This design was run with modified .lib files in place of the original ASAP7 PDK's. Gate delays, capacitances and power were changed (see the excerpt below), so these are not the results of the original ASAP7. The PDK's .lef, .gds and wire RC files are unchanged.

### config.mk
export PLATFORM = asap7
export DESIGN_NAME = rpn_stack_ctrl
export DESIGN_NICKNAME = d
export VERILOG_FILES = /design/src/rtl/rpn_stack_ctrl.sv
export SDC_FILE = /design/constraint.sdc
export NUM_CORES = 1
export LEC_CHECK = 0
export BUFFER_PORTS_ARGS = -buffer_cell BUFx2_ASAP7_75t_R
export CAP_MARGIN = 40
export CORE_MARGIN = 1
export CORE_UTILIZATION = 60
export CORNER = TC
export DETAILED_ROUTE_END_ITERATION = 8
export PLACE_DENSITY = 0.87
export SYNTH_ARGS = -nofsm -noshare
export SYNTH_HDL_FRONTEND = slang
export SYNTH_SLANG_ARGS = --single-unit
export TC_NLDM_LIB_FILES = /design/modified/asap7sc7p5t_AO_RVT_TT_nldm_211120.lib /design/modified/asap7sc7p5t_INVBUF_RVT_TT_nldm_220122.lib /design/modified/asap7sc7p5t_OA_RVT_TT_nldm_211120.lib /design/modified/asap7sc7p5t_SIMPLE_RVT_TT_nldm_211120.lib /design/modified/asap7sc7p5t_SEQ_RVT_TT_nldm_220123.lib
### constraint.sdc
# times in ps, capacitances in fF
create_clock -name clk -period 620 [get_ports clk]
set_clock_uncertainty 20 [all_clocks]
set_input_delay 124 -clock clk [delete_from_list [all_inputs] [get_ports clk]]
set_output_delay 124 -clock clk [all_outputs]
set_load 2 [all_outputs]
### src/rtl/rpn_stack_ctrl.sv
// RPN stack sequencer: owns stack pointer, single-port stack RAM port and ALU operand registers.
// Latency PUSH 1 / POP 2 / BINOP 3 cycles to done; cmd_ready only in IDLE, requests while busy are dropped.
module rpn_stack_ctrl #(
    parameter int WIDTH  = 8,
    parameter int ADDR_W = 8
) (
    input  logic              clk,
    input  logic              reset,
    input  logic              cmd_valid,
    output logic              cmd_ready,
    input  logic [1:0]        cmd_op,
    input  logic [WIDTH-1:0]  cmd_data,
    input  logic [1:0]        cmd_alu,
    output logic [ADDR_W-1:0] mem_addr,
    output logic [WIDTH-1:0]  mem_wdata,
    output logic              mem_wren,
    input  logic [WIDTH-1:0]  mem_rdata,
    output logic [WIDTH-1:0]  alu_a,
    output logic [WIDTH-1:0]  alu_b,
    output logic [1:0]        alu_op,
    input  logic [WIDTH-1:0]  alu_result,
    output logic [WIDTH-1:0]  top,
    output logic [ADDR_W:0]   depth,
    output logic              done,
    output logic              err,
    output logic [1:0]        err_code
);

    typedef enum logic [2:0] {IDLE, WR, RD, LATCH, WB, DONE} state_t;
    typedef enum logic [1:0] {FIN_NONE, FIN_POP1, FIN_CLEAR, FIN_ERR} fin_t;

    localparam logic [1:0] OP_PUSH  = 2'b00;
    localparam logic [1:0] OP_BINOP = 2'b01;
    localparam logic [1:0] OP_POP   = 2'b10;

    localparam logic [1:0] CODE_OVF = 2'b01;
    localparam logic [1:0] CODE_UNF = 2'b10;

    localparam logic [ADDR_W:0] FULL = {1'b1, {ADDR_W{1'b0}}};
    localparam logic [ADDR_W:0] ONE  = (ADDR_W+1)'(1);
    localparam logic [ADDR_W:0] TWO  = (ADDR_W+1)'(2);

    state_t            state;
    fin_t              fin;
    logic              is_pop;
    logic [1:0]        pend_code;
    logic [WIDTH-1:0]  wdata_q;
    logic [ADDR_W:0]   depth_m2;

    assign depth_m2  = depth - TWO;
    assign cmd_ready = (state == IDLE);
    // The ALU result only exists once alu_a is latched, so the write-back data
    // is taken straight from the ALU during WB; every other cycle it is registered.
    assign mem_wdata = (state == WB) ? alu_result : wdata_q;

    always_ff @(posedge clk) begin
        if (reset) begin
            state     <= IDLE;
            fin       <= FIN_NONE;
            is_pop    <= 1'b0;
            pend_code <= 2'b00;
            wdata_q   <= '0;
            mem_addr  <= '0;
            mem_wren  <= 1'b0;
            alu_a     <= '0;
            alu_b     <= '0;
            alu_op    <= 2'b00;
            top       <= '0;
            depth     <= '0;
            done      <= 1'b0;
            err       <= 1'b0;
            err_code  <= 2'b00;
        end else begin
            done     <= 1'b0;
            mem_wren <= 1'b0;
            case (state)
                IDLE: begin
                    if (cmd_valid) begin
                        case (cmd_op)
                            OP_PUSH: begin
                                done <= 1'b1;
                                if (depth == FULL) begin
                                    state     <= DONE;
                                    fin       <= FIN_ERR;
                                    pend_code <= CODE_OVF;
                                end else begin
                                    state    <= WR;
                                    mem_addr <= depth[ADDR_W-1:0];
                                    wdata_q  <= cmd_data;
                                    mem_wren <= 1'b1;
                                end
                            end
                            OP_BINOP: begin
                                if (depth < TWO) begin
                                    state     <= DONE;
                                    fin       <= FIN_ERR;
                                    pend_code <= CODE_UNF;
                                    done      <= 1'b1;
                                end else begin
                                    state    <= RD;
                                    mem_addr <= depth_m2[ADDR_W-1:0];
                                    alu_b    <= top;
                                    alu_op   <= cmd_alu;
                                    is_pop   <= 1'b0;
                                end
                            end
                            OP_POP: begin
                                if (depth == '0) begin
                                    state     <= DONE;
                                    fin       <= FIN_ERR;
                                    pend_code <= CODE_UNF;
                                    done      <= 1'b1;
                                end else if (depth == ONE) begin
                                    state <= DONE;
                                    fin   <= FIN_POP1;
                                    done  <= 1'b1;
                                end else begin
                                    state    <= RD;
                                    mem_addr <= depth_m2[ADDR_W-1:0];
                                    is_pop   <= 1'b1;
                                end
                            end
                            default: begin
                                state <= DONE;
                                fin   <= FIN_CLEAR;
                                done  <= 1'b1;
                            end
                        endcase
                    end
                end
                WR: begin
                    depth <= depth + ONE;
                    top   <= wdata_q;
                    state <= IDLE;
                end
                RD: begin
                    state <= LATCH;
                    done  <= is_pop;
                end
                LATCH: begin
                    if (is_pop) begin
                        top   <= mem_rdata;
                        depth <= depth - ONE;
                        state <= IDLE;
                    end else begin
                        alu_a    <= mem_rdata;
                        mem_wren <= 1'b1;
                        done     <= 1'b1;
                        state    <= WB;
                    end
                end
                WB: begin
                    top   <= alu_result;
                    depth <= depth - ONE;
                    state <= IDLE;
                end
                DONE: begin
                    case (fin)
                        FIN_POP1: begin
                            depth <= '0;
                            top   <= '0;
                        end
                        FIN_CLEAR: begin
                            depth    <= '0;
                            top      <= '0;
                            err      <= 1'b0;
                            err_code <= 2'b00;
                        end
                        FIN_ERR: begin
                            err <= 1'b1;
                            if (!err) err_code <= pend_code;
                        end
                        default: ;
                    endcase
                    fin   <= FIN_NONE;
                    state <= IDLE;
                end
                default: state <= IDLE;
            endcase
        end
    end

endmodule

### asap7_excerpts/config.mk
# From asap7/config.mk (excerpt)
# The design's config.mk overrides what is set with ?=.
export DONT_USE_CELLS          = *x1p*_ASAP7* *xp*_ASAP7*
export DONT_USE_CELLS          += SDF* ICG*
export IO_PLACER_H             ?= M4
export IO_PLACER_V             ?= M5
export PLACE_DENSITY ?= 0.60
export MIN_ROUTING_LAYER       ?= M2
export MIN_CLK_ROUTING_LAYER   ?= M4
export MAX_ROUTING_LAYER       ?= M7
### asap7_excerpts/tech.lef
# From asap7/lef/asap7_tech_1x_201209.lef (excerpt)
LAYER M2
  TYPE ROUTING ;
  DIRECTION HORIZONTAL ;
  WIDTH 0.018 ;
  PITCH 0.045 0.036 ;
END M2
LAYER M3
  TYPE ROUTING ;
  DIRECTION VERTICAL ;
  PITCH 0.036 ;
  WIDTH 0.018 ;
END M3
LAYER M4
  TYPE ROUTING ;
  DIRECTION HORIZONTAL ;
  PITCH 0.048 ;
  WIDTH 0.024 ;
END M4
LAYER M5
  TYPE ROUTING ;
  DIRECTION VERTICAL ;
  PITCH 0.048 ;
  WIDTH 0.024 ;
END M5
LAYER M6
  TYPE ROUTING ;
  DIRECTION HORIZONTAL ;
  PITCH 0.064 ;
  WIDTH 0.032 ;
END M6
LAYER M7
  TYPE ROUTING ;
  DIRECTION VERTICAL ;
  PITCH 0.064 ;
  WIDTH 0.032 ;
  TYPE ROUTING ;
  DIRECTION VERTICAL ;
END M7
# From asap7/lef/asap7sc7p5t_28_R_1x_220121a.lef (excerpt)
SITE asap7sc7p5t
  CLASS CORE ;
  SIZE 0.054 BY 0.270 ;
END asap7sc7p5t
### asap7_excerpts/setRC.tcl
# From asap7/setRC.tcl (excerpt)
# Resistance in kohm and capacitance in fF, per um of wire. Final timing uses extracted values instead.
set_layer_rc -layer M2 -resistance 4.62311E-02 -capacitance 1.84542E-01
set_layer_rc -layer M3 -resistance 3.63251E-02 -capacitance 1.53955E-01
set_layer_rc -layer M4 -resistance 2.03083E-02 -capacitance 1.89434E-01
set_layer_rc -layer M5 -resistance 1.93005E-02 -capacitance 1.71593E-01
set_layer_rc -layer M6 -resistance 1.18619E-02 -capacitance 1.76146E-01
set_layer_rc -layer M7 -resistance 1.25311E-02 -capacitance 1.47030E-01
set_wire_rc -signal -resistance 3.23151E-02 -capacitance 1.73323E-01
set_wire_rc -clock -resistance 5.13971E-02 -capacitance 1.44549E-01
### asap7_excerpts/modified/cells.lib
/* Modified .lib (not the original ASAP7 values) */
/* An excerpt, not the whole library; the values are the modified ones that the flow read. Cells:
   for some kinds of gate, the type with the most total area after synthesis (run 1). It also covers
   part of the worst setup path after synthesis (run 1). Some of that path's arcs have their delay
   table, with only the index points near the path's slews and loads. Where several tables fit an
   arc's edges, the slowest sets its delay; tables that set no delay on this path are left out. The
   other tables are samples, cut to their first index points. All files have the units and
   conditions of the first. Other cells, attributes and tables are omitted. */
/* /design/modified/asap7sc7p5t_AO_RVT_TT_nldm_211120.lib (modified) */
library (asap7sc7p5t_AO_RVT_TT_nldm_211120) {
  delay_model : table_lookup;
  capacitive_load_unit (1,ff);
  leakage_power_unit : "1pW";
  time_unit : "1ps";
  voltage_unit : "1V";
  nom_voltage : 0.7;
  lu_table_template (delay_template_7x7_x1) {
    variable_1 : input_net_transition;
    variable_2 : total_output_net_capacitance;
  }
  cell (AO21x1_ASAP7_75t_R) {
    area : 0.08748;
    leakage_power () {
      value : 109.2;
    }
    pin (Y) {
      direction : output;
      function : "(A1 * A2) + (B)";
    }
    pin (A1) {
      direction : input;
      capacitance : 0.505983;
    }
    pin (A2) {
      direction : input;
      capacitance : 0.518718;
    }
    pin (B) {
      direction : input;
      capacitance : 0.519371;
    }
  }
  cell (AO32x1_ASAP7_75t_R) {
    area : 0.11664;
    pin (Y) {
      direction : output;
      function : "(A1 * A2 * A3) + (B1 * B2)";
      timing () {
        related_pin : "A3";
        timing_sense : positive_unate;
        timing_type : combinational;
        when : "(A1 * A2 * B1 * !B2)";
        cell_fall (delay_template_7x7_x1) {
          index_1 ("10, 20");
          index_2 ("1.44, 2.88");
          values ( \
            "25.6725, 29.9144", \
            "27.6517, 31.9081" \
          );
        }
      }
    }
    pin (A1) {
      direction : input;
      capacitance : 0.457183;
    }
    pin (A2) {
      direction : input;
      capacitance : 0.379354;
    }
    pin (A3) {
      direction : input;
      capacitance : 0.423448;
    }
    pin (B1) {
      direction : input;
      capacitance : 0.403176;
    }
    pin (B2) {
      direction : input;
      capacitance : 0.365031;
    }
  }
  cell (AOI21x1_ASAP7_75t_R) {
    area : 0.11664;
    pin (Y) {
      direction : output;
      function : "(!A1 * !B) + (!A2 * !B)";
      timing () {
        related_pin : "A1";
        timing_sense : negative_unate;
        timing_type : combinational;
        cell_rise (delay_template_7x7_x1) {
          index_1 ("10, 20");
          index_2 ("0.36, 0.72");
          values ( \
            "7.01468, 8.142", \
            "8.4007, 9.75779" \
          );
        }
      }
      timing () {
        related_pin : "B";
        timing_sense : negative_unate;
        timing_type : combinational;
        when : "(A1 * !A2)";
        cell_fall (delay_template_7x7_x1) {
          index_1 ("20, 40");
          index_2 ("0.72, 1.44, 2.88");
          values ( \
            "8.01183, 9.8568, 12.8138", \
            "10.5049, 13.0973, 17.1377" \
          );
        }
      }
    }
    pin (A1) {
      direction : input;
      capacitance : 1.01239;
    }
    pin (A2) {
      direction : input;
      capacitance : 0.876593;
    }
    pin (B) {
      direction : input;
      capacitance : 1.03228;
    }
  }
}
/* /design/modified/asap7sc7p5t_INVBUF_RVT_TT_nldm_220122.lib (modified) */
library (asap7sc7p5t_INVBUF_RVT_TT_nldm_211120) {
  lu_table_template (delay_template_7x7_x1) {
    variable_1 : input_net_transition;
    variable_2 : total_output_net_capacitance;
  }
  power_lut_template (power_template_7x7_x1) {
    variable_1 : input_transition_time;
    variable_2 : total_output_net_capacitance;
  }
  cell (BUFx2_ASAP7_75t_R) {
    area : 0.0729;
    leakage_power () {
      value : 155.526;
    }
    pin (Y) {
      direction : output;
      function : "A";
      timing () {
        related_pin : "A";
        timing_sense : positive_unate;
        timing_type : combinational;
        cell_fall (delay_template_7x7_x1) {
          index_1 ("5, 10, 20");
          index_2 ("2.88, 5.76, 11.52");
          values ( \
            "18.7204, 23.299, 31.7191", \
            "20.2055, 24.7846, 33.2051", \
            "23.3326, 27.8535, 36.3627" \
          );
        }
      }
      internal_power () {
        related_pin : "A";
        rise_power (power_template_7x7_x1) {
          index_1 ("5, 10, 20");
          index_2 ("1.44, 2.88, 5.76");
          values ( \
            "0.130345, 0.136578, 0.142207", \
            "0.127611, 0.133327, 0.139701", \
            "0.121921, 0.12557, 0.129662" \
          );
        }
      }
    }
    pin (A) {
      direction : input;
      capacitance : 0.534279;
    }
  }
  cell (INVx1_ASAP7_75t_R) {
    area : 0.04374;
    leakage_power () {
      value : 76.7382;
    }
    pin (Y) {
      direction : output;
      function : "!A";
      timing () {
        related_pin : "A";
        timing_sense : negative_unate;
        timing_type : combinational;
        cell_rise (delay_template_7x7_x1) {
          index_1 ("5, 10, 20");
          index_2 ("0.72, 1.44, 2.88");
          values ( \
            "9.60094, 13.6793, 21.6499", \
            "12.0921, 16.1461, 24.0649", \
            "16.1145, 21.2234, 29.4188" \
          );
        }
      }
    }
    pin (A) {
      direction : input;
      capacitance : 0.464946;
    }
  }
}
/* /design/modified/asap7sc7p5t_OA_RVT_TT_nldm_211120.lib (modified) */
library (asap7sc7p5t_OA_RVT_TT_nldm_211120) {
  lu_table_template (delay_template_7x7_x1) {
    variable_1 : input_net_transition;
    variable_2 : total_output_net_capacitance;
  }
  power_lut_template (power_template_7x7_x1) {
    variable_1 : input_transition_time;
    variable_2 : total_output_net_capacitance;
  }
  cell (OA211x2_ASAP7_75t_R) {
    area : 0.11664;
    leakage_power () {
      value : 188.551;
    }
    pin (Y) {
      direction : output;
      function : "(A1 * B * C) + (A2 * B * C)";
      timing () {
        related_pin : "A1";
        timing_sense : positive_unate;
        timing_type : combinational;
        cell_rise (delay_template_7x7_x1) {
          index_1 ("5, 10");
          index_2 ("1.44, 2.88");
          values ( \
            "20.0579, 23.25", \
            "21.1322, 24.3283" \
          );
        }
      }
      internal_power () {
        related_pin : "C";
        when : "(!A1 * A2 * B)";
        rise_power (power_template_7x7_x1) {
          index_1 ("5, 10, 20");
          index_2 ("1.44, 2.88, 5.76");
          values ( \
            "0.156908, 0.162062, 0.168647", \
            "0.155264, 0.160534, 0.167572", \
            "0.154094, 0.15896, 0.165574" \
          );
        }
      }
    }
    pin (A1) {
      direction : input;
      capacitance : 0.380712;
    }
    pin (A2) {
      direction : input;
      capacitance : 0.403188;
    }
    pin (B) {
      direction : input;
      capacitance : 0.307173;
    }
    pin (C) {
      direction : input;
      capacitance : 0.315474;
    }
  }
}
/* /design/modified/asap7sc7p5t_SIMPLE_RVT_TT_nldm_211120.lib (modified) */
library (asap7sc7p5t_SIMPLE_RVT_TT_nldm_211120) {
  lu_table_template (delay_template_7x7_x1) {
    variable_1 : input_net_transition;
    variable_2 : total_output_net_capacitance;
  }
  cell (AND3x1_ASAP7_75t_R) {
    area : 0.08748;
    leakage_power () {
      value : 81.6156;
    }
    pin (Y) {
      direction : output;
      function : "(A * B * C)";
      timing () {
        related_pin : "A";
        timing_sense : positive_unate;
        timing_type : combinational;
        cell_rise (delay_template_7x7_x1) {
          index_1 ("5, 10, 20");
          index_2 ("0.72, 1.44, 2.88");
          values ( \
            "20.37, 23.8876, 29.9034", \
            "21.5751, 25.1367, 31.0834", \
            "24.2405, 27.6998, 33.7051" \
          );
        }
      }
    }
    pin (A) {
      direction : input;
      capacitance : 0.495394;
    }
    pin (B) {
      direction : input;
      capacitance : 0.464533;
    }
    pin (C) {
      direction : input;
      capacitance : 0.463924;
    }
  }
  cell (NAND2x1_ASAP7_75t_R) {
    area : 0.08748;
    leakage_power () {
      value : 68.4266;
    }
    pin (Y) {
      direction : output;
      function : "(!A) + (!B)";
      timing () {
        related_pin : "A";
        timing_sense : negative_unate;
        timing_type : combinational;
        cell_rise (delay_template_7x7_x1) {
          index_1 ("5, 10");
          index_2 ("0.72, 1.44, 2.88");
          values ( \
            "11.5186, 14.8088, 21.2263", \
            "13.4227, 16.8209, 23.217" \
          );
        }
      }
    }
    pin (A) {
      direction : input;
      capacitance : 0.762441;
    }
    pin (B) {
      direction : input;
      capacitance : 0.762555;
    }
  }
  cell (NOR2x1_ASAP7_75t_R) {
    area : 0.08748;
    leakage_power () {
      value : 58.2646;
    }
    pin (Y) {
      direction : output;
      function : "(!A * !B)";
      timing () {
        related_pin : "A";
        timing_sense : negative_unate;
        timing_type : combinational;
        cell_rise (delay_template_7x7_x1) {
          index_1 ("5, 10, 20");
          index_2 ("0.72, 1.44");
          values ( \
            "7.50189, 9.76969", \
            "8.71725, 11.003", \
            "10.6469, 13.1903" \
          );
        }
      }
    }
    pin (A) {
      direction : input;
      capacitance : 0.941278;
    }
    pin (B) {
      direction : input;
      capacitance : 0.956149;
    }
  }
  cell (OR2x2_ASAP7_75t_R) {
    area : 0.08748;
    leakage_power () {
      value : 226.781;
    }
    pin (Y) {
      direction : output;
      function : "(A) + (B)";
      timing () {
        related_pin : "B";
        timing_sense : positive_unate;
        timing_type : combinational;
        cell_fall (delay_template_7x7_x1) {
          index_1 ("10, 20");
          index_2 ("1.44, 2.88");
          values ( \
            "32.2923, 36.8802", \
            "36.6111, 41.1998" \
          );
        }
      }
    }
    pin (A) {
      direction : input;
      capacitance : 0.491515;
    }
    pin (B) {
      direction : input;
      capacitance : 0.505141;
    }
  }
  cell (XNOR2x2_ASAP7_75t_R) {
    area : 0.16038;
    leakage_power () {
      value : 305.133;
    }
    pin (Y) {
      direction : output;
      function : "(A * B) + (!A * !B)";
      timing () {
        related_pin : "A";
        timing_sense : negative_unate;
        timing_type : combinational;
        when : "!B";
        cell_rise (delay_template_7x7_x1) {
          index_1 ("5, 10, 20, 40");
          index_2 ("2.88, 5.76");
          values ( \
            "46.765, 55.4692", \
            "48.6985, 57.4286", \
            "52.3675, 61.0846", \
            "58.3202, 67.0455" \
          );
        }
      }
    }
    pin (A) {
      direction : input;
      capacitance : 1.05047;
    }
    pin (B) {
      direction : input;
      capacitance : 1.01558;
    }
  }
}
/* /design/modified/asap7sc7p5t_SEQ_RVT_TT_nldm_220123.lib (modified) */
library (asap7sc7p5t_SEQ_RVT_TT_nldm_220123) {
  lu_table_template (delay_template_7x7) {
    variable_1 : input_net_transition;
    variable_2 : total_output_net_capacitance;
  }
  power_lut_template (passive_power_template_7x1) {
    variable_1 : input_transition_time;
  }
  cell (DFFHQNx1_ASAP7_75t_R) {
    area : 0.2916;
    leakage_power () {
      value : 312.442;
    }
    pin (QN) {
      direction : output;
      function : "IQN";
      timing () {
        related_pin : "CLK";
        timing_sense : non_unate;
        timing_type : rising_edge;
        cell_rise (delay_template_7x7) {
          index_1 ("5, 10, 20");
          index_2 ("0.72, 1.44");
          values ( \
            "55.325, 61.075", \
            "57.3613, 63.1178", \
            "61.2061, 66.9643" \
          );
        }
      }
    }
    pin (CLK) {
      direction : input;
      capacitance : 0.403526;
      internal_power () {
        when : "(!D * !QN)";
        fall_power (passive_power_template_7x1) {
          index_1 ("5, 10");
          values ( \
            "0.476285, 0.473436" \
          );
        }
      }
    }
    pin (D) {
      direction : input;
      capacitance : 0.474999;
    }
    ff (IQN,IQNN) {
      clocked_on : "CLK";
      next_state : "!D";
    }
  }
}
(results with the modified .lib)
# Yosys cells after proc, flatten, opt, wreduce, memory -nomap -nowiden
# Cells that the tools add are included.
# classes
order_cmp	1
n_reduce_logical	19
n_addsub	3
n_mux	49
eq_ne	26
n_bitwise	3
# ops
op	count
$mux W8	7
$pmux W9 S4	1
$pmux W8 S4	1
$pmux W8 S3	1
$ne A2 B2 Y1 const B	11
$mux W2	9
$mux W3	6
$mux W9	2
$pmux W3 S3	2
$pmux W2 S3	2
$reduce_and A6 Y1	2
$mux W1	11
$add A9 B1 Y9 const B	1
$eq A9 B1 Y1 const B	1
$eq A9 B9 Y1 const B	1
$logic_not A9 Y1	1
$lt A9 B2 Y1 const B	1
$sub A9 B1 Y9 const B	1
$pmux W1 S2	4
$pmux W2 S2	2
$reduce_and A4 Y1	2
$sub A8 B2 Y8 const B	1
$reduce_and A7 Y1	1
$eq A2 B2 Y1 const B	3
17 further kinds	27
# word_totals
inputBits	31
output_inout_bits	57
ff_bits	64
elab_cells	116

# Depth between registers and ports, before layout
# Gate-level depths: netlist (run 1).
# depth
word_depth	6
ltp_mapped	9
depth_no_buf	5

# Least setup slack after synthesis (run 1)
# OpenSTA, ideal clock, no wires.
# synth_timing
path_kind	input port to flip-flop
startpoint	in cmd_op[1]
endpoint	reg mem_addr[5]
path_stages	7
slack_ps	267.3
arrival_ps	308.5
setup_time_ps	24.2
path_buffers	2
required_time_ps	575.8
path_cell_list	BUFx2 -> XNOR2x2 -> AOI21x1 -> AO32x1 -> BUFx2 -> OR2x2 -> AOI21x1
# synth_between
elab_chain_cells	3
word_cells_on_any_way	10
classes_between	6 x eq/ne; 1 x mux; 3 x reduce/logical
# synth_rtl
item	line_no	source
start, declared	11	input logic [1:0] cmd_op,
$eq A2 B2 Y1, or another cell as far along	79	case (cmd_op)
$ne A2 B2 Y1 (no line) or $reduce_bool A3 Y1 (tied branches)	--	
$reduce_and A7 Y1 (no line)	--	
end signal, assigned	88	mem_addr <= depth[ADDR_W-1:0];
end signal, assigned	101	mem_addr <= depth_m2[ADDR_W-1:0];
end signal, assigned	119	mem_addr <= depth_m2[ADDR_W-1:0];
end, declared	14	output logic [ADDR_W-1:0] mem_addr,
# Parallel ways exist; a longest one is shown, timed or not.
# A chain may end at the register's enable or synchronous reset.

# Final worst setup path (run 1)
# layout_timing
startpoint	reg state[2]
endpoint	out mem_wdata[3]
# layout_between
elab_chain_cells	2
# layout_rtl
item	line_no	source
start, declared	43	state_t state;
start signal, assigned	58	state <= IDLE;
start signal, assigned	83	state <= DONE;
start signal, assigned	87	state <= WR;
$eq A3 B3 Y1	54	assign mem_wdata = (state == WB) ? alu_result : wdata_q;
$mux W8	54	
end, declared	15	output logic [WIDTH-1:0] mem_wdata,
# Every way passes these cells.

# Use of the excerpt's cells after synthesis (run 1)
# synth_cells_by_type
cell	count	total_area_um2
DFFHQNx1	64	18.662
BUFx2	70	5.103
OA211x2	37	4.316
AO21x1	42	3.674
NAND2x1	35	3.062
INVx1	67	2.931
AND3x1	33	2.887
XNOR2x2	8	1.283
AO32x1	9	1.050
AOI21x1	9	1.050
OR2x2	10	0.875
NOR2x1	7	0.612
other types (18)	111	12.772
all cells	502	58.276

# Slew, load and delay along the worst setup path after synthesis (run 1)
# OpenSTA, ideal clock, no wires.
# synth_path_start
path_kind	input port to flip-flop
port_arrival_ps	124.0
# synth_arcs
cell	arc	edge_in_out	in_slew_ps	fanout	load_fF	cell_delay_ps
BUFx2	A->Y	fall->fall	0.0	8	5.07	20.7
XNOR2x2	A->Y	fall->rise	18.6	4	3.02	52.3
AOI21x1	B->Y	rise->fall	27.9	3	1.68	11.7
AO32x1	A3->Y	fall->fall	15.8	4	2.54	30.1
BUFx2	A->Y	fall->fall	17.7	10	5.48	26.7
OR2x2	B->Y	fall->fall	19.8	1	1.01	35.2
AOI21x1	A1->Y	fall->rise	13.3	1	0.48	7.9
# synth_path_end
arrival_ps	308.5
required_time_ps	575.8
slack_ps	267.3

(results with the modified .lib)
==> impl_metrics.sql, run 1 <==
INSERT INTO impl_metrics (metric_group, metric, value, unit) VALUES
('route', 'detailedRoute.firstPassIterationCount', '4', ''),
('route', 'wl_m3', '589', 'um'),
('route', 'route.detailed.drc', '0', ''),
('floorplanning', 'pin_count', '88', ''),
('worst_setup_path', 'timing.critical_path.max_delay_family', 'buffers and inverters', ''),
('worst_setup_path', 'worst-path-buf-inv', '2', ''),
('finish', 'finish.cell_count_without_fillers', '607', ''),
('worst_setup_path', 'critPathMaxStageDelay', '127', 'ps'),
('yosys', 'synth_compound_gate_area_share', '29.1', '%'),
('finish', 'drive_above_1_share', '39.3', '%'),
('cts', 'insertion_delay', '57', 'ps'),
('yosys', 'asyncSetResetFlopFracSynth', '0', '%'),
('worst_setup_path', 'maximum_fanout_count_along_the_critical_path', '20', ''),
('global_routing', 'groute.usage.overall', '10.7', '%'),
('cts', 'cts_resized', '0', ''),
('yosys', 'number_of_cells_produced_by_synthesis', '502', ''),
('sta', 'maxSlewViolCount', '0', ''),
('sta', 'grt_setup_unrepaired', 'no', ''),
('worst_setup_path', 'reg2reg_depth', '5', ''),
('yosys', 'main_combinational_cell_family_by_area_after_synthesis', 'compound AO/OA/AOI/OAI gates', ''),
('floorplanning', 'fp-row-count', '36', ''),
('cts', 'cts_sinks', '64', ''),
('sta', 'max_clock_freq', '1.77', 'GHz'),
('floorplanning', 'floorplan.initialDensity', '61.0', '%'),
('power', 'powerDensity', '8350', 'nW/um2'),
('place', 'portBuffers', '87', ''),
('global_routing', 'global_route.usage.m2', '24.1', '%'),
('route', 'detailroute.via_count', '4593', ''),
('worst_setup_path', 'start_kind', 'flop', ''),
('yosys', 'yosys_register_bits', '64', ''),
('cts', 'cts.clk_slew.worst_paths', '28', 'ps'),
('finish', 'nNetsFinal', '561', ''),
('worst_setup_path', 'cp_num_cells', '5', ''),
('route', 'drt-initial-drc-count', '201', ''),
('yosys', 'netlist.area_leader.share', '32.0', '%'),
('outcome', 'outcome', 'completed', ''),
('worst_setup_path', 'reg2reg_to', 'alu_a[7]$_SDFFE_PP0P_', ''),
('yosys', 'synth_sequential_area_ratio', '32.0', '%'),
('sta', 'period_needed', '564', 'ps'),
('worst_setup_path', 'worst_setup_path_end_kind', 'output port', ''),
('cts', 'clock_tree.htree_level_count', '3', ''),
('place', 'place_congestion', '0.576', ''),
('yosys', 'synthTopCellsByArea', 'DFFHQNx1_ASAP7_75t_R (32%), BUFx2_ASAP7_75t_R (8.8%), OA211x2_ASAP7_75t_R (7.4%)', ''),
('floorplanning', 'die-height', '11.9', 'um'),
('yosys', 'ys.warnings.count', '1', ''),
('yosys', 'synth_largest_area_cell', 'DFFHQNx1_ASAP7_75t_R', ''),
('cts', 'cts_buffers', '9', ''),
('yosys', 'yosysMostFrequentCell', 'BUFx2_ASAP7_75t_R', ''),
('worst_setup_path', 'worstSetupPathType', 'reg2out', ''),
('cts', 'post-cts-setup-buffer-count', '0', ''),
('finish', 'utilization', '66.6', '%'),
('worst_setup_path', 'path_cells', 'INVx1 -> AND3x1 -> AND2x2 -> AO21x1 -> BUFx2', ''),
('yosys', 'postSynthNetCount', '533', ''),
('worst_setup_path', 'cp-endpoint', 'mem_wdata[3]', ''),
('finish', 'syn_to_final_growth', '9.13', '%'),
('sta', 'hold_ws', '40.4', 'ps'),
('global_routing', 'grt_pass1_vias', '4129', ''),
('min_path', 'classification_of_the_worst_slack_hold_path', 'reg2reg', ''),
('route', 'detailroute.wirelength.m4', '151', 'um'),
('worst_setup_path', 'critical_path.startpoint', 'state[2]$_SDFFE_PP0P_', ''),
('yosys', 'synth_xor_area_share', '3.05', '%'),
('place', 'place_ws', '133', 'ps'),
('cts', 'cts.hold.buffers_added', '0', ''),
('power', 'worst_ir_drop_vdd', '2.52', 'mV'),
('yosys', 'mappedNetlistArea', '58.3', 'um2'),
('flow_run', 'maxCapViolations', '0', ''),
('floorplanning', 'dieWidth', '11.9', 'um'),
('floorplanning', 'fp.coreArea', '95.5', 'um2'),
('sta', 'setup-violations-final', '0', ''),
('worst_setup_path', 'max_stage_delay_cell_worst_path', 'DFFHQNx1_ASAP7_75t_R', ''),
('cts', 'cts_tree', 'built', '');
-- sequential cells by signal, indices dropped and copies added, names as in the netlist, 2 cells and up --
register / cells
alu_op: 2
fin: 2
wdata_q: 8
state: 3
alu_b: 8
depth: 9
alu_a: 8
mem_addr: 8
pend_code: 2
err_code: 2
top: 8
-- power by group --
part	leakage, nW	total, mW	internal [mW]	switching (mW)
clock	3.30	0.0878	0.0421	0.0457
combinational	46.6	0.273	0.120	0.153
sequential	19.3	0.170	0.140	0.0299
total	69.2	0.531	0.303	0.228
-- through the flow --
stage | area, um2 | power (mW)
3_3_place_gp | 61.5 | 0.438
4_1_cts | 63.6 | 0.529
6_report | 63.6 | 0.531
2_1_floorplan | 58.3 | 0.409
5_1_grt | 63.6 | 0.550
3_5_place_dp | 61.5 | 0.443
-- layout by cell type, fill, tap and decap left out --
master and count:
AND2x2_ASAP7_75t_R 20, AND3x1_ASAP7_75t_R 33, AND4x1_ASAP7_75t_R 11, AND5x1_ASAP7_75t_R 4
AO21x1_ASAP7_75t_R 42, AO221x1_ASAP7_75t_R 12, AO22x1_ASAP7_75t_R 9, AO32x1_ASAP7_75t_R 9
AOI211x1_ASAP7_75t_R 2, AOI21x1_ASAP7_75t_R 9, AOI221x1_ASAP7_75t_R 3, BUFx2_ASAP7_75t_R 96
BUFx24_ASAP7_75t_R 2, BUFx3_ASAP7_75t_R 2, BUFx8_ASAP7_75t_R 1, DFFHQNx1_ASAP7_75t_R 64
INVx1_ASAP7_75t_R 66, INVx2_ASAP7_75t_R 2, INVx4_ASAP7_75t_R 2, INVx5_ASAP7_75t_R 2
NAND2x1_ASAP7_75t_R 35, NAND3x1_ASAP7_75t_R 2, NOR2x1_ASAP7_75t_R 7, OA211x2_ASAP7_75t_R 37
OA21x2_ASAP7_75t_R 25, OA31x2_ASAP7_75t_R 1, OAI21x1_ASAP7_75t_R 2, OR2x2_ASAP7_75t_R 10
OR3x1_ASAP7_75t_R 7, OR4x1_ASAP7_75t_R 4, OR5x1_ASAP7_75t_R 3, XNOR2x1_ASAP7_75t_R 1
XNOR2x2_ASAP7_75t_R 8, XOR2x2_ASAP7_75t_R 2
-- worst min-delay path by stage --
stage,startpoint,to,cells past startpoint
global route,pend_code[0]$_SDFFE_PP0P_,pend_code[0]$_SDFFE_PP0P_,1
floorplan,pend_code[0]$_SDFFE_PP0P_,pend_code[0]$_SDFFE_PP0P_,1
detailed placement,pend_code[0]$_SDFFE_PP0P_,pend_code[0]$_SDFFE_PP0P_,1
global placement,pend_code[0]$_SDFFE_PP0P_,pend_code[0]$_SDFFE_PP0P_,1
finish,pend_code[0]$_SDFFE_PP0P_,pend_code[0]$_SDFFE_PP0P_,1
CTS,pend_code[0]$_SDFFE_PP0P_,pend_code[0]$_SDFFE_PP0P_,1
-- logic make-up (layout without fill, tap and decap cells) --
family | after synthesis | after routing
AND/OR/NAND/NOR | 136 | 136
buffers and inverters | 140 | 173
XOR/XNOR | 11 | 11
flip-flops | 64 | 64
AO/OA/AOI/OAI | 151 | 151
-- worst reg2reg max path, stage delays in order (launching register included) --
cell and delay [ps]:
DFFHQNx1_ASAP7_75t_R 127, INVx1_ASAP7_75t_R 123, OR3x1_ASAP7_75t_R 89, OR2x2_ASAP7_75t_R 79, NAND2x1_ASAP7_75t_R 29, OA211x2_ASAP7_75t_R 23
-- per-layer routing --
layer | share of wire [%] | up-vias
M7 | 0 | -
M6 | 0 | 0
M5 | 5.6 | 2
M4 | 12 | 78
M3 | 48 | 391
M2 | 34 | 2357
M1 | - | 1765
-- cell type report --
class	count	area [um2]	share of cell area, %
Sequential cell	64	18.7	29.3
Inverter	68	3.00	4.72
Timing Repair Buffer	89	6.52	10.2
Clock inverter	4	0.379	0.596
Tap cell	72	2.10	3.30
Multi-Input combinational cell	298	31.2	49.1
Clock buffer	12	1.71	2.68
(Power assumes the default switching activity.)
==> run 2, diff against run 1 <==
--- a/config.mk
+++ b/config.mk
@@ -6,5 +6,5 @@
 export NUM_CORES = 1
 export LEC_CHECK = 0
-export BUFFER_PORTS_ARGS = -buffer_cell BUFx2_ASAP7_75t_R
+export BUFFER_PORTS_ARGS = -buffer_cell BUFx4_ASAP7_75t_R
 export CAP_MARGIN = 40
 export CORE_MARGIN = 1
==> constraint.sdc (replaced) <==
# times in ps, capacitances in fF
create_clock -name clk -period 620 [get_ports clk]
set_clock_uncertainty 20 [all_clocks]
set_input_delay 31 -clock clk [delete_from_list [all_inputs] [get_ports clk]]
set_output_delay 31 -clock clk [all_outputs]
set_load 2 [all_outputs]
(results with the modified .lib)
==> run 2 against run 1 <==
Global-route usage increased by 0.19 points. Via count increased by 3.0%. Clock power decreased by 6.5%. Sequential share of layout area decreased by 2.2 points. Sequential power about the same. Critical path type is now reg2reg. Critical endpoint is now depth[1]$_SDFFE_PP0P_.
==> impl_metrics.sql, run 2 (synthesized netlist as in run 1, its figures left out) <==
INSERT INTO impl_metrics (metric_group, metric, value, unit) VALUES
('worst_setup_path', 'worst_setup_path_end_kind', 'flop', ''),
('worst_setup_path', 'maximum_fanout_count_along_the_critical_path', '18', ''),
('route', 'routed_wirelength', '1240', 'um'),
('finish', 'drive_above_1_share', '43.1', '%'),
('cts', 'insertion_delay', '55', 'ps'),
('sta', 'setup-violations-final', '0', ''),
('finish', 'registers.top_by_ff_count', 'depth', ''),
('worst_setup_path', 'critPathMaxStageDelay', '117', 'ps'),
('floorplanning', 'fp.coreArea', '95.5', 'um2'),
('floorplanning', 'dieWidth', '11.9', 'um'),
('place', 'post-dp-hpwl', '859', 'um'),
('worst_setup_path', 'cp_data_arrival_time', '456', 'ps'),
('cts', 'cts.hold.buffers_added', '36', ''),
('sta', 'max_slew_margin', '32.1', '%'),
('global_routing', 'grt_pass1_vias', '4310', ''),
('floorplanning', 'die_area', '141', 'um2'),
('sta', 'period_needed', '436', 'ps'),
('route', 'drt-initial-drc-count', '173', ''),
('floorplanning', 'fp-row-count', '36', ''),
('global_routing', 'groute.usage.overall', '10.9', '%'),
('cts', 'cts_sinks', '64', ''),
('floorplanning', 'pin_count', '88', ''),
('worst_setup_path', 'cp_num_cells', '5', ''),
('cts', 'clock-root-buffer', 'BUFx2_ASAP7_75t_R', ''),
('global_routing', 'overflow_left_after_global_routing', '0', ''),
('floorplanning', 'floorplan.initialDensity', '61.0', '%'),
('finish', 'nNetsFinal', '598', ''),
('cts', 'clock_tree.htree_level_count', '3', ''),
('worst_setup_path', 'max_stage_delay_cell_worst_path', 'DFFHQNx1_ASAP7_75t_R', ''),
('finish', 'syn_to_final_growth', '17.8', '%'),
('cts', 'cts_buffers', '9', ''),
('cts', 'cts.clk_slew.worst_paths', '26', 'ps'),
('min_path', 'timing.hold.worst_path_depth', '4', ''),
('worst_setup_path', 'worstSetupPathType', 'reg2reg', ''),
('flow_run', 'maxCapViolations', '0', ''),
('sta', 'max_clock_freq', '2.30', 'GHz'),
('outcome', 'outcome', 'completed', ''),
('cts', 'post-cts-setup-buffer-count', '0', ''),
('finish', 'flip_flop_count_of_the_largest_register_all_copies_and_words_added', '9', ''),
('route', 'route.detailed.drc', '0', ''),
('worst_setup_path', 'path_cells', 'INVx1 -> OR3x1 -> NAND2x1 -> AND5x1 -> OR4x1', ''),
('worst_setup_path', 'r2r-start', 'state[0]$_SDFFE_PP0P_', ''),
('finish', 'leading_cell_type_in_the_layout_fill_and_taps_excluded', 'BUFx4_ASAP7_75t_R', ''),
('worst_setup_path', 'worst_ep_required', '641', 'ps'),
('worst_setup_path', 'worst-path-buf-inv', '1', ''),
('cts', 'cts-root-to-sink-buffers', '2', ''),
('global_routing', 'grt_max_degree', '59', ''),
('place', 'dp_cells', '591', ''),
('place', 'portBuffers', '87', ''),
('route', 'vias_per_std_cell', '7.36', ''),
('global_routing', 'grt_pass1_wl', '1960', 'um'),
('power', 'worst_ir_drop_vdd', '2.67', 'mV'),
('worst_setup_path', 'timing.critical_path.max_delay_family', 'simple AND/OR/NAND/NOR gates', ''),
('worst_setup_path', 'cp-endpoint', 'depth[1]$_SDFFE_PP0P_', ''),
('floorplanning', 'die-height', '11.9', 'um'),
('worst_setup_path', 'reg2reg_to', 'depth[1]$_SDFFE_PP0P_', ''),
('sta', 'worst_pin_slew', '217', 'ps'),
('finish', 'most_used_cells_in_the_layout_excluding_fill_and_tap_cells', 'BUFx4_ASAP7_75t_R (87), INVx1_ASAP7_75t_R (66), DFFHQNx1_ASAP7_75t_R (64), BUFx2_ASAP7_75t_R (46), AO21x1_ASAP7_75t_R (42)', ''),
('route', 'average_detailed_routed_wire_length_per_instance', '1.93', 'um'),
('sta', 'finalCritPeriodShare', '70.3', '%'),
('min_path', 'classification_of_the_worst_slack_hold_path', 'in2reg', ''),
('cts', 'cts_resized', '0', ''),
('route', 'detailedRoute.firstPassIterationCount', '5', ''),
('cts', 'cts_tree', 'built', ''),
('worst_setup_path', 'start_kind', 'flop', ''),
('power', 'power.static_leakage', '79.0', 'nW'),
('worst_setup_path', 'reg2reg_depth', '5', ''),
('route', 'drt.antenna.violating_nets', '0', ''),
('sta', 'fin_setup_tns', '0', 'ps'),
('power', 'powerDensity', '7870', 'nW/um2'),
('sta', 'grt_setup_unrepaired', 'no', ''),
('worst_setup_path', 'critical_path.startpoint', 'state[0]$_SDFFE_PP0P_', ''),
('worst_setup_path', 'worst-r2r-setup-slack', '184', 'ps'),
('place', 'place_congestion', '0.549', ''),
('finish', 'final-seq-area', '18.7', 'um2'),
('finish', 'diodes', '0', ''),
('sta', 'maxSlewViolCount', '0', ''),
('sta', 'hold_viol_final', '0', ''),
('finish', 'finish.cell_count_without_fillers', '643', ''),
('finish', 'area_used_by_multi_input_combinational_logic', '31.2', 'um2'),
('route', 'detailroute.via_count', '4730', ''),
('finish', 'filler_cell_count', '494', '');
run 2: worst min-delay path, stage by stage:
cell                  delay (ps)
BUFx4_ASAP7_75t_R             21
OA211x2_ASAP7_75t_R           19
OA211x2_ASAP7_75t_R           19
AOI211x1_ASAP7_75t_R           6
run 2: worst min-delay path by stage:
| stage | slack [ps] | from | end |
|---|---|---|---|
| finish | 3 | cmd_op[1] | fin[1]$_SDFFE_PP0P_ |
| global route | 0.5 | cmd_op[1] | fin[1]$_SDFFE_PP0P_ |
| CTS | 0.8 | cmd_op[0] | fin[0]$_SDFFE_PP0P_ |
| detailed placement | 37 | reset | err_code[0]$_SDFFE_PP0P_ |
| global placement | 37 | reset | err_code[1]$_SDFFE_PP0P_ |
| floorplan | 24 | cmd_valid | state[2]$_SDFFE_PP0P_ |
run 2: layout make-up:
| class | count | share of cell area, % |
|---|---|---|
| clock buffers | 13 | 2.44 |
| clock inverters | 2 | 0.297 |
| inverters | 68 | 4.38 |
| multi-input cells | 298 | 45.5 |
| flip-flops and latches | 64 | 27.2 |
| well taps | 72 | 3.06 |
| repair buffers | 126 | 17.1 |
run 2: per-layer routing:
metal,global-route usage [%],wire [um],vias up
M1,-,-,1837
M2,24.0,437,2461
M3,21.7,596,361
M4,3.72,145,71
M5,3.64,59,0
M6,0,0,0
M7,0,0,-
run 2: power breakdown:
part | total, mW | switching (mW) | internal, mW
registers | 0.170 | 0.0297 | 0.141
clock network | 0.0821 | 0.0433 | 0.0388
logic | 0.288 | 0.153 | 0.135
run 2: stage by stage:
stage	cell area [um2]	hold WS (ps)	total power, mW	setup WS [ps]	util, %
floorplan	58.3	23.9	0.409	275	-
global placement	64.0	36.9	0.452	200	67.0
detailed placement	64.0	36.9	0.456	192	67.0
CTS	68.6	0.837	0.537	193	71.8
global route	68.6	0.480	0.559	174	71.8
finish	68.6	3.17	0.540	184	71.8
==> run 3, diff against run 2 <==
- CORE_UTILIZATION: 60 -> 51
- PLACE_DENSITY: 0.87 -> 0.79
- clock period: 620 -> 377 ps (I/O delays scaled with it)
(results with the modified .lib)
==> run 3 against run 2 <==
Clock power rose by 110%. Utilization fell by 6.8 points. First-iteration DRC count rose by 3.5%. Largest cell class unchanged. Die area rose by 15%. Worst hold slack got worse by 0.48 ps. Final cell count rose by 6.8%. Critical path depth did not move.
==> impl_metrics.sql, run 3 (synthesized netlist as in run 1, its figures left out) <==
INSERT INTO impl_metrics (metric_group, metric, value, unit) VALUES
('global_routing', 'overflow_left_after_global_routing', '0', ''),
('cts', 'cts-root-to-sink-buffers', '2', ''),
('route', 'detailedRoute.firstPassIterationCount', '4', ''),
('route', 'vias_per_std_cell', '7.08', ''),
('worst_setup_path', 'worst_setup_path_end_kind', 'output port', ''),
('cts', 'post-cts-setup-buffer-count', '0', ''),
('sta', 'finalCritPeriodShare', '94.8', '%'),
('finish', 'filler_cell_count', '582', ''),
('floorplanning', 'floorplan.initialDensity', '52.0', '%'),
('place', 'post-dp-hpwl', '933', 'um'),
('sta', 'fin_setup_tns', '0', 'ps'),
('flow_run', 'maxCapViolations', '0', ''),
('sta', 'maxSlewViolCount', '0', ''),
('sta', 'worst_pin_slew', '131', 'ps'),
('cts', 'insertion_delay', '55', 'ps'),
('cts', 'clock_tree.htree_level_count', '3', ''),
('finish', 'most_used_cells_in_the_layout_excluding_fill_and_tap_cells', 'BUFx4_ASAP7_75t_R (96), INVx1_ASAP7_75t_R (66), DFFHQNx1_ASAP7_75t_R (64), BUFx2_ASAP7_75t_R (58), AO21x1_ASAP7_75t_R (42)', ''),
('floorplanning', 'pin_count', '88', ''),
('global_routing', 'grt_max_degree', '38', ''),
('finish', 'drive_above_1_share', '46.6', '%'),
('worst_setup_path', 'cp_data_arrival_time', '318', 'ps'),
('cts', 'cts_sinks', '64', ''),
('finish', 'flip_flop_count_of_the_largest_register_all_copies_and_words_added', '9', ''),
('global_routing', 'groute.usage.overall', '9.90', '%'),
('sta', 'max_slew_margin', '58.9', '%'),
('worst_setup_path', 'maximum_fanout_count_along_the_critical_path', '10', ''),
('finish', 'syn_to_final_growth', '25.1', '%'),
('power', 'share_seq_of_total_power', '27.1', '%'),
('finish', 'nNetsFinal', '635', ''),
('power', 'clkPwrFrac', '18.4', '%'),
('power', 'combinationalPowerShare', '54.5', '%'),
('route', 'drt-initial-drc-count', '179', ''),
('sta', 'period_needed', '357', 'ps'),
('place', 'dp_cells', '613', ''),
('power', 'total_switching_power', '0.386', 'mW'),
('route', 'route.detailed.drc', '0', ''),
('finish', 'registers.top_by_ff_count', 'depth', ''),
('cts', 'cts.hold.buffers_added', '56', ''),
('route', 'detailroute.wirelength.m4', '136', 'um'),
('floorplanning', 'fp-row-count', '39', ''),
('worst_setup_path', 'worst_ep_required', '338', 'ps'),
('cts', 'clock-root-buffer', 'BUFx4_ASAP7_75t_R', ''),
('floorplanning', 'die-height', '12.7', 'um'),
('floorplanning', 'dieWidth', '12.7', 'um'),
('route', 'wirelength_m2', '457', 'um'),
('finish', 'finish.cell_count_without_fillers', '687', ''),
('power', 'worst_ir_drop_vdd', '4.69', 'mV'),
('cts', 'cts_tree', 'built', ''),
('finish', 'diodes', '0', ''),
('route', 'average_detailed_routed_wire_length_per_instance', '1.90', 'um'),
('outcome', 'outcome', 'completed', ''),
('worst_setup_path', 'start_kind', 'flop', ''),
('finish', 'final-seq-area', '18.7', 'um2'),
('finish', 'leading_cell_type_in_the_layout_fill_and_taps_excluded', 'BUFx4_ASAP7_75t_R', ''),
('cts', 'cts_resized', '0', ''),
('min_path', 'classification_of_the_worst_slack_hold_path', 'in2reg', ''),
('cts', 'cts.clk_slew.worst_paths', '21', 'ps'),
('power', 'power.static_leakage', '86.0', 'nW'),
('sta', 'setup-violations-final', '0', ''),
('global_routing', 'grt_pass1_wl', '2080', 'um'),
('place', 'portBuffers', '87', ''),
('sta', 'max_clock_freq', '2.80', 'GHz'),
('route', 'wl_m3', '645', 'um'),
('place', 'place_congestion', '0.559', ''),
('route', 'drt.antenna.violating_nets', '0', ''),
('cts', 'cts_buffers', '9', ''),
('sta', 'grt_setup_unrepaired', 'no', ''),
('finish', 'area_used_by_multi_input_combinational_logic', '31.2', 'um2'),
('power', 'powerDensity', '13100', 'nW/um2'),
('worst_setup_path', 'worstSetupPathType', 'reg2out', ''),
('worst_setup_path', 'worst-r2r-setup-slack', '39', 'ps'),
('route', 'detailroute.via_count', '4866', ''),
('global_routing', 'grt_pass1_vias', '4511', ''),
('sta', 'hold_viol_final', '0', ''),
('route', 'routed_wirelength', '1310', 'um'),
('floorplanning', 'fp.coreArea', '112', 'um2'),
('floorplanning', 'die_area', '161', 'um2'),
('power', 'intPower', '0.569', 'mW'),
('power', 'swShare', '40.4', '%');
[run 3: cell types whose count changed in the layout (fill, tap and decap cells not counted)]
cell	before	now
BUFx2_ASAP7_75t_R	46	58
BUFx3_ASAP7_75t_R	2	18
BUFx8_ASAP7_75t_R	1	0
BUFx24_ASAP7_75t_R	1	3
BUFx4_ASAP7_75t_R	87	96
INVx5_ASAP7_75t_R	2	0
INVx4_ASAP7_75t_R	0	2
BUFx10_ASAP7_75t_R	2	0
CKINVDCx5p33_ASAP7_75t_R	0	2
[run 3: path summary, 6_finish.rpt]
kind	startpoint	end	depth (start not counted)
min reg2reg	pend_code[0]$_SDFFE_PP0P_	pend_code[0]$_SDFFE_PP0P_	1
min	alu_result[4]	top[4]$_SDFFE_PP0P_	5
max reg2reg	state[1]$_SDFFE_PP0P_	depth[1]$_SDFFE_PP0P_	5
max	state[1]$_SDFFE_PP0P_	mem_wdata[1]	5
[run 3: metrics by stage]
| step | worst slack (ps) | total power, mW | util, % | instance area (um2) | hold slack (ps) |
|---|---|---|---|---|---|
| 6_report | 19.8 | 0.955 | 65.1 | 72.9 | 2.69 |
| 5_1_grt | 8.15 | 0.991 | 65.1 | 72.9 | 0.905 |
| 4_1_cts | 21.2 | 0.954 | 64.9 | 72.8 | 0.0589 |
| 3_5_place_dp | 37.7 | 0.772 | 58.6 | 65.6 | 25.8 |
| 3_3_place_gp | 45.1 | 0.765 | 58.6 | 65.6 | 25.1 |
| 2_1_floorplan | 31.9 | 0.673 | - | 58.3 | 11.7 |
[run 3: final cells by class]
| type | instances | share of cell area, % |
|---|---|---|
| clock buffers | 12 | 3.06 |
| clock inverters | 4 | 1.12 |
| inverters | 68 | 4.12 |
| multi-input cells | 298 | 42.8 |
| flip-flops and latches | 64 | 25.6 |
| well taps | 78 | 3.12 |
| repair buffers | 163 | 20.1 |
[run 3: power by group through the flow]
stage               sequential, mW  clock, mW  combinational [mW]
floorplan                    0.259          0               0.414
global placement             0.266          0               0.500
detailed placement           0.266          0               0.506
CTS                          0.259      0.177               0.518
global route                 0.261      0.184               0.546
finish                       0.259      0.176               0.520
[run 3: worst max-delay path, cell delays in order (launching register included)]
cell and delay [ps]:
DFFHQNx1_ASAP7_75t_R 87, INVx1_ASAP7_75t_R 49, OR3x1_ASAP7_75t_R 57, BUFx3_ASAP7_75t_R 27
AO21x1_ASAP7_75t_R 19, BUFx4_ASAP7_75t_R 23
[run 3: metal layers]
metal  share of wire, %  track usage (%)
M6                    0                0
M3                   49             20.0
M5                  5.0             4.18
M4                   10             2.85
M2                   35             21.3
M7                    0                0
